File: config.mk
export PLATFORM = ihp-sg13g2
export DESIGN_NAME = mips_multicycle_ctrl
export DESIGN_NICKNAME = d
export VERILOG_FILES = /design/src/rtl/mips_multicycle_ctrl.sv
export SDC_FILE = /design/constraint.sdc
export NUM_CORES = 1
export LEC_CHECK = 0
export ABC_AREA = 1
export BUFFER_PORTS_ARGS = -buffer_cell sg13g2_buf_1
export CELL_PAD_IN_SITES_DETAIL_PLACEMENT = 1
export CELL_PAD_IN_SITES_GLOBAL_PLACEMENT = 1
export CORE_AREA = 20 20 83 86
export CTS_BUF_LIST = sg13g2_buf_16
export CTS_CLUSTER_DIAMETER = 120
export CTS_CLUSTER_SIZE = 7
export DETAILED_ROUTE_END_ITERATION = 8
export DIE_AREA = 0 0 103 106
export HOLD_SLACK_MARGIN = 0.02
export PLACE_DENSITY_LB_ADDON = 0.1
export SETUP_SLACK_MARGIN = 0.05
export SKIP_LAST_GASP = 1
export SLEW_MARGIN = 20
export SYNTH_ARGS = -nofsm -noshare
export SYNTH_HDL_FRONTEND = slang
export SYNTH_SLANG_ARGS = --single-unit
File: constraint.sdc
create_clock -name clk -period 2.8 [get_ports clk]
set_clock_uncertainty 0.15 [all_clocks]
set_input_delay 0.28 -clock clk [delete_from_list [all_inputs] [get_ports clk]]
set_output_delay 0.28 -clock clk [all_outputs]
set_load 0.01 [all_outputs]
File: src/rtl/mips_multicycle_ctrl.sv
// mips_multicycle_ctrl: Moore control FSM and ALU decoder for the multicycle MIPS datapath
//   clk, reset (async, active-high); op/funct from the held IR; zero from the ALU
//   alucontrol: ALU F code; iord/alusrca/alusrcb/pcsrc/regdst/memtoreg: datapath mux selects
//   memwrite/irwrite/regwrite/pcen: write enables; illegal: one-cycle pulse when an instr is dropped
module mips_multicycle_ctrl #(
    parameter bit EN_BNE  = 1'b1,
    parameter int STATE_W = 4
) (
    input  logic       clk,
    input  logic       reset,
    input  logic [5:0] op,
    input  logic [5:0] funct,
    input  logic       zero,
    output logic [2:0] alucontrol,
    output logic       iord,
    output logic       memwrite,
    output logic       irwrite,
    output logic       regdst,
    output logic       memtoreg,
    output logic       regwrite,
    output logic       alusrca,
    output logic [1:0] alusrcb,
    output logic [1:0] pcsrc,
    output logic       pcen,
    output logic       illegal
);
    typedef enum logic [STATE_W-1:0] {
        FETCH, DECODE, MEMADR, MEMRD, MEMWB, MEMWR,
        EXEC, ALUWB, BRANCH, ADDIEX, ADDIWB, JUMP
    } state_t;
    localparam logic [5:0] OP_R = 6'b000000, OP_LW = 6'b100011, OP_SW = 6'b101011,
                           OP_BEQ = 6'b000100, OP_BNE = 6'b000101,
                           OP_ADDI = 6'b001000, OP_J = 6'b000010;
    logic [STATE_W-1:0] state, nxt;
    logic [1:0] aluop;
    logic pcwrite, branch, bne_br, functok, bne_ok;
    assign bne_ok = EN_BNE && op == OP_BNE;
    assign functok = funct inside {6'b100000, 6'b100010, 6'b100100, 6'b100101, 6'b101010};
    always_comb begin
        nxt = FETCH;
        case (state)
            FETCH:  nxt = DECODE;
            DECODE: nxt = (op == OP_LW || op == OP_SW) ? MEMADR :
                          op == OP_R ? EXEC :
                          (op == OP_BEQ || bne_ok) ? BRANCH :
                          op == OP_ADDI ? ADDIEX :
                          op == OP_J ? JUMP : FETCH;
            MEMADR: nxt = op == OP_LW ? MEMRD : MEMWR;
            MEMRD:  nxt = MEMWB;
            EXEC:   nxt = ALUWB;
            ADDIEX: nxt = ADDIWB;
            default: nxt = FETCH;
        endcase
    end
    always_ff @(posedge clk or posedge reset)
        if (reset) state <= FETCH;
        else state <= nxt;
    always_comb begin
        iord = 1'b0;
        memwrite = 1'b0;
        irwrite = 1'b0;
        regdst = 1'b0;
        memtoreg = 1'b0;
        regwrite = 1'b0;
        alusrca = 1'b0;
        alusrcb = 2'b00;
        pcsrc = 2'b00;
        aluop = 2'b00;
        pcwrite = 1'b0;
        branch = 1'b0;
        bne_br = 1'b0;
        illegal = 1'b0;
        case (state)
            FETCH: begin
                alusrcb = 2'b01;
                irwrite = 1'b1;
                pcwrite = 1'b1;
            end
            DECODE: begin
                alusrcb = 2'b11;
                illegal = nxt == FETCH;
            end
            MEMADR, ADDIEX: begin
                alusrca = 1'b1;
                alusrcb = 2'b10;
            end
            MEMRD: iord = 1'b1;
            MEMWB: begin
                memtoreg = 1'b1;
                regwrite = 1'b1;
            end
            MEMWR: begin
                iord = 1'b1;
                memwrite = 1'b1;
            end
            EXEC: begin
                alusrca = 1'b1;
                aluop = 2'b10;
                illegal = !functok;
            end
            ALUWB: begin
                regdst = 1'b1;
                regwrite = functok;
            end
            BRANCH: begin
                alusrca = 1'b1;
                aluop = 2'b01;
                pcsrc = 2'b01;
                branch = op == OP_BEQ;
                bne_br = bne_ok;
            end
            ADDIWB: regwrite = 1'b1;
            JUMP: begin
                pcsrc = 2'b10;
                pcwrite = 1'b1;
            end
            default: ;
        endcase
        // reset kills every enable at once, even though state already reads FETCH
        if (reset) begin
            memwrite = 1'b0;
            irwrite = 1'b0;
            regwrite = 1'b0;
            pcwrite = 1'b0;
            branch = 1'b0;
            bne_br = 1'b0;
            illegal = 1'b0;
        end
    end
    assign pcen = pcwrite | (branch & zero) | (bne_br & ~zero);
    always_comb
        alucontrol = aluop == 2'b01 ? 3'b110 :
                     aluop != 2'b10 ? 3'b010 :
                     funct == 6'b100010 ? 3'b110 :
                     funct == 6'b100100 ? 3'b000 :
                     funct == 6'b100101 ? 3'b001 :
                     funct == 6'b101010 ? 3'b111 : 3'b010;
endmodule

==> flow_summary.ini, run 1 <==
[run_status]
status = complete, no violations

[timing]
hold_violations = 0
rsz0062_at_grt = false
relSlewSlack_pct = 87.7
drv_slew = 0
setup_viol = 0
post-route-min-period_ns = 1.54
drv_fanout = 0
worst_pin_slew_ns = 0.307
layout_setup_ws_ns = 1.26
fin_crit_sh_pct = 54.9
setup_tns_ns = 0
fmax_mhz = 650

[worst_setup_path]
r2r_cells = 7
cp_cell_sequence = inv_8, nand2_2, inv_1, nand2_2, nand2_1, nand2_1, nand2_1, nor2_1, nand2_1, a21oi_1, buf_1
cp_num_buf_inv = 3
crit_path_end_kind = output port
reg2reg_to = state[1]
rr_startpoint = state[1]
criticalPathCategory = reg -> out
critPathMaxStageDelay_ns = 0.28
path_common_cell = nand2_1
cpLargestDelayFamily = simple AND/OR/NAND/NOR gates
slowest_stage = dfrbpq_1
crit_fanout = 6
start_kind = register
rrSetupSlack_ns = 1.73
cp.required_ns = 2.37
arrival_ns = 1.11

[logic_synthesis]
ys_seq_area_share_pct = 19.6
synth_top_area_share_pct = 19.6
syn-instance-count = 101
synth_flop_cell = dfrbpq_1
synth_seq_cells = 4
synthTopCellsByArea = dfrbpq_1 20%, nand2_1 12%, nor3_1 12%, nor2_1 12%, inv_1 11%
yosys_warnings = 1
synth.most_common_cell = inv_1
synth_top_area_cell = dfrbpq_1
synth_common_cells = 20 x inv_1, 17 x nand2_1, 16 x nor2_1, 13 x nor3_1
synth.avg_cell_area_sq_um = 9.90
syn_area_sq_um = 1000
ys_types = 20
syn-num-nets = 116

[placement]
post-place-ws_ns = 1.35
placed_area_sq_um = 1220
port_buffers = 30
dpl.hpwl_um = 2640
place_congestion = 0.544
place_inst = 131

[clock_tree]
cts_root_buffer = buf_16
cts_buffer_depth = 2
cts_setup_buffers = 0
hold_buffers = 0
cts_tree = built
cts_buffers = 3
cts_sinks = 4
clk_pin_slew_ns = 0.02
htreeDepth = 1
clk_latency_ns = 0.12
post_cts_resized = 0

[drt]
drtPass1Iterations = 4
wl_per_cell_um = 21.9
postRouteAntennaNets = 0
vias_per_cell = 5.26
finalWirelength_um = 2940
drtIter0Drc = 10
vias = 705
drc = 0

[worst_hold_path]
hold_depth = 3
hold_end = state[0]
hp-start = state[0]
hold_path.class = reg -> reg

[final_layout]
multi_input_area_sq_um = 677
finish.instance_area_sq_um = 1350
nFillCells = 321
diodes = 0
largest-register = state
area_growth_pct = 35.4
reg_top3 = state: 4 flops
drive_gt1_share_pct = 8.21
largest_reg_flops = 4
ff_latch_area_sq_um = 196
nets = 151
instances_no_fill = 134

[power_and_ir_drop]
switchingPower_w = 0.000135
power_w = 0.000444
p_clk_share_pct = 41.7
internal-power_w = 0.000309
p_leak_nw = 143
ir_worst_vdd_mv = 1.08
swShare_pct = 30.5
p_seq_share_pct = 25.2
power_frac_comb_pct = 33.1
p_per_area_nw_per_um2 = 328

[grt]
overflow = 0
grt_pass1_wl_um = 4640
grt_busiest_layer = Metal2
grt_max_degree = 7
antenna_found_initial = 0
grtUsageTotal_pct = 3.87
use_metal4_pct = 0
grt_util_metal2_pct = 10.4
grt_pass1_vias = 763
grt_use_metal3_pct = 5.79

[floorplanning]
die_h_um = 106
coreArea_sq_um = 3770
io_pins = 31
start_util_pct = 26.5
tap-cell-count = 0
dieArea_sq_um = 10900
rows = 16
die_w_um = 103

[job]
max_cap_violations = 0
-- logic make-up (layout without fill, tap and decap cells) --
group,count (synthesis),count (layout),share of synthesized area (%)
compound gates,9,9,8.53
xor+xnor,1,1,1.45
buf+inv,21,54,12.7
flops,4,4,19.6
simple gates,66,66,57.7
-- worst min-delay path, delay by kind of cell (launching register included) --
kind                   cells  cell delay [ns]
and+or+nand+nor            2             0.15
buffers and inverters      1             0.05
DFF                        1             0.24
-- how the worst max path moves through the flow --
stage	end	cells after the start	start
after global placement	illegal	11	state[1]
final	illegal	11	state[1]
after global routing	illegal	9	state[1]
after detailed placement	illegal	11	op[1]
after CTS	pcen	6	state[2]
after floorplan	alucontrol[0]	6	state[1]
-- layer usage --
metal	routed length (um)	share of wire, %
Metal2	1630	55
Metal4	21	0.71
Metal5	0	0
Metal3	1290	44
-- power groups by stage --
stage                     combinational, W  sequential [W]  clock, W
after floorplan                  0.0000974        0.000109         0
after global placement            0.000151        0.000112         0
after detailed placement          0.000153        0.000112         0
after CTS                         0.000153        0.000112  0.000186
after global routing              0.000168        0.000113  0.000192
final                             0.000147        0.000112  0.000185
-- layout make-up --
type,count,area share (%)
multi-input cells,76,50.0
repair buffers,30,16.1
flip-flops and latches,4,14.5
clock buffers,3,10.1
inverters,21,9.38
-- cells in the final DEF (no fill, tap or decap) --
master,n
buf_1,30
inv_1,20
nand2_1,17
nor2_1,16
nor3_1,13
a21oi_1,5
nand3_1,5
dfrbpq_1,4
nor2b_1,3
nand2b_1,3
o21ai_1,3
buf_16,3
nor2_2,2
nand2_2,2
inv_8,1
nand2b_2,1
nor2b_2,1
or4_1,1
nor4_2,1
xor2_1,1
a21o_1,1
nand3b_1,1
-- metrics by stage --
step | util (%) | hold WS (ns)
after global routing | 35.9 | 0.365
after global placement | 32.3 | 0.343
after floorplan | - | 0.281
after CTS | 35.9 | 0.339
final | 35.9 | 0.337
after detailed placement | 32.3 | 0.336
Power figures use the tool's default switching activity.
==> inputs of run 2 (changes only) <==
==> constraint.sdc (replaced) <==
create_clock -name clk -period 1.6 [get_ports clk]
set_clock_uncertainty 0.15 [all_clocks]
set_input_delay 0.16 -clock clk [delete_from_list [all_inputs] [get_ports clk]]
set_output_delay 0.16 -clock clk [all_outputs]
set_load 0.01 [all_outputs]
==> flow_summary.ini, run 2 (same netlist as run 1, synthesis figures left out) <==
[run_status]
status = complete, no violations

[final_layout]
finish.instance_area_sq_um = 1350
layout_commonest_cell = buf_1
nets = 151
final_cell_mix = 30 x buf_1, 20 x inv_1, 17 x nand2_1, 16 x nor2_1, 13 x nor3_1
largest-register = state
reg_top3 = state: 4 flops
drive_gt1_share_pct = 8.21
largest_reg_flops = 4
utilization_pct = 35.9
diodes = 0
instances_no_fill = 134
area_growth_pct = 35.4

[worst_setup_path]
crit_fanout = 6
cp_cell_sequence = inv_8, nand2_2, inv_1, nand2_2, nand2_1, nand2_1, nand2_1, nor2_1, nand2_1, a21oi_1, buf_1
crit_path_end_kind = output port
cp.required_ns = 1.29
slowest_stage = dfrbpq_1
critPathMaxStageDelay_ns = 0.28
start_kind = register
arrival_ns = 1.09
criticalPathCategory = reg -> out
path_common_cell = nand2_1

[power_and_ir_drop]
p_per_area_nw_per_um2 = 578
p_leak_nw = 140
ir_worst_vdd_mv = 1.14

[timing]
fin_crit_sh_pct = 87.6
setup_tns_ns = 0
rsz0062_at_grt = false
worst_pin_slew_ns = 0.298
drv_slew = 0
setup_viol = 0
post-route-min-period_ns = 1.40
drv_fanout = 0
fmax_mhz = 714
relSlewSlack_pct = 88.1
hold_violations = 0

[grt]
grt_pass1_vias = 750
overflow = 0
grt_max_degree = 7
grt_pass1_wl_um = 4630
antenna_found_initial = 0
grtUsageTotal_pct = 3.88

[drt]
vias_per_cell = 5.19
wl_per_cell_um = 22.1
drtPass1Iterations = 4
postRouteAntennaNets = 0
drc = 0
vias = 696
finalWirelength_um = 2960
drtIter0Drc = 21

[placement]
port_buffers = 30
dpl.hpwl_um = 2610
placed_area_sq_um = 1220
place_congestion = 0.558
place_inst = 131

[floorplanning]
start_util_pct = 26.5
dieArea_sq_um = 10900
die_w_um = 103
coreArea_sq_um = 3770
die_h_um = 106
rows = 16
tap-cell-count = 0
io_pins = 31

[clock_tree]
htreeDepth = 1
post_cts_resized = 0
hold_buffers = 0
cts_setup_buffers = 0
cts_buffer_depth = 2
clk_pin_slew_ns = 0.02
cts_sinks = 4
cts_root_buffer = buf_16
clk_latency_ns = 0.12
cts_tree = built
cts_buffers = 3

[worst_hold_path]
hold_path.class = in -> reg

[job]
max_cap_violations = 0
[run 2: final cells by class]
class                   instances  area, sq um
multi-input cells              76          677
inverters                      21          127
flip-flops and latches          4          196
fillers                       326         2420
clock buffers                   3          136
repair buffers                 30          218
[run 2: worst paths after layout]
| check | startpoint | end | slack [ns] | cells after the start |
|---|---|---|---|---|
| setup / recovery | state[1] | illegal | 0.20 | 11 |
| hold / removal | op[4] | state[3] | 0.26 | 6 |
| setup reg to reg | state[1] | state[1] | 0.56 | 7 |
| hold reg to reg | state[0] | state[0] | 0.36 | 3 |
| max in group asynchronous | reset | state[2] | 0.98 | 2 |
| min in group asynchronous | reset | state[1] | 0.29 | 2 |
[run 2: per-stage QoR]
stage	total power, W	hold WS [ns]	worst slack (ns)
2_1_floorplan	0.000362	0.200	0.474
3_3_place_gp	0.000463	0.368	0.300
3_5_place_dp	0.000463	0.357	0.317
4_1_cts	0.000794	0.268	0.185
5_1_grt	0.000827	0.323	0.0580
6_report	0.000783	0.261	0.198
[run 2: worst max-delay path: cells and delay by family (launching register included)]
kind                   cells  cell delay [ns]
flip-flops                 1             0.28
AND/OR/NAND/NOR            7             0.40
AO/OA/AOI/OAI              1             0.08
buffers and inverters      3             0.22
[run 2: metal layers]
metal / global-route usage (%) / routed length (um) / part of all wire [%]
Metal2: 10.0 / 1610 / 54
Metal5: 0 / 0 / 0
Metal4: 0 / 3 / 0.10
Metal3: 6.09 / 1350 / 46
[run 2: where the power goes]
part / switching [W] / internal (W)
registers: 0.0000246 / 0.000171
clock network: 0.0000556 / 0.000272
logic: 0.000162 / 0.0000972
total: 0.000242 / 0.000540
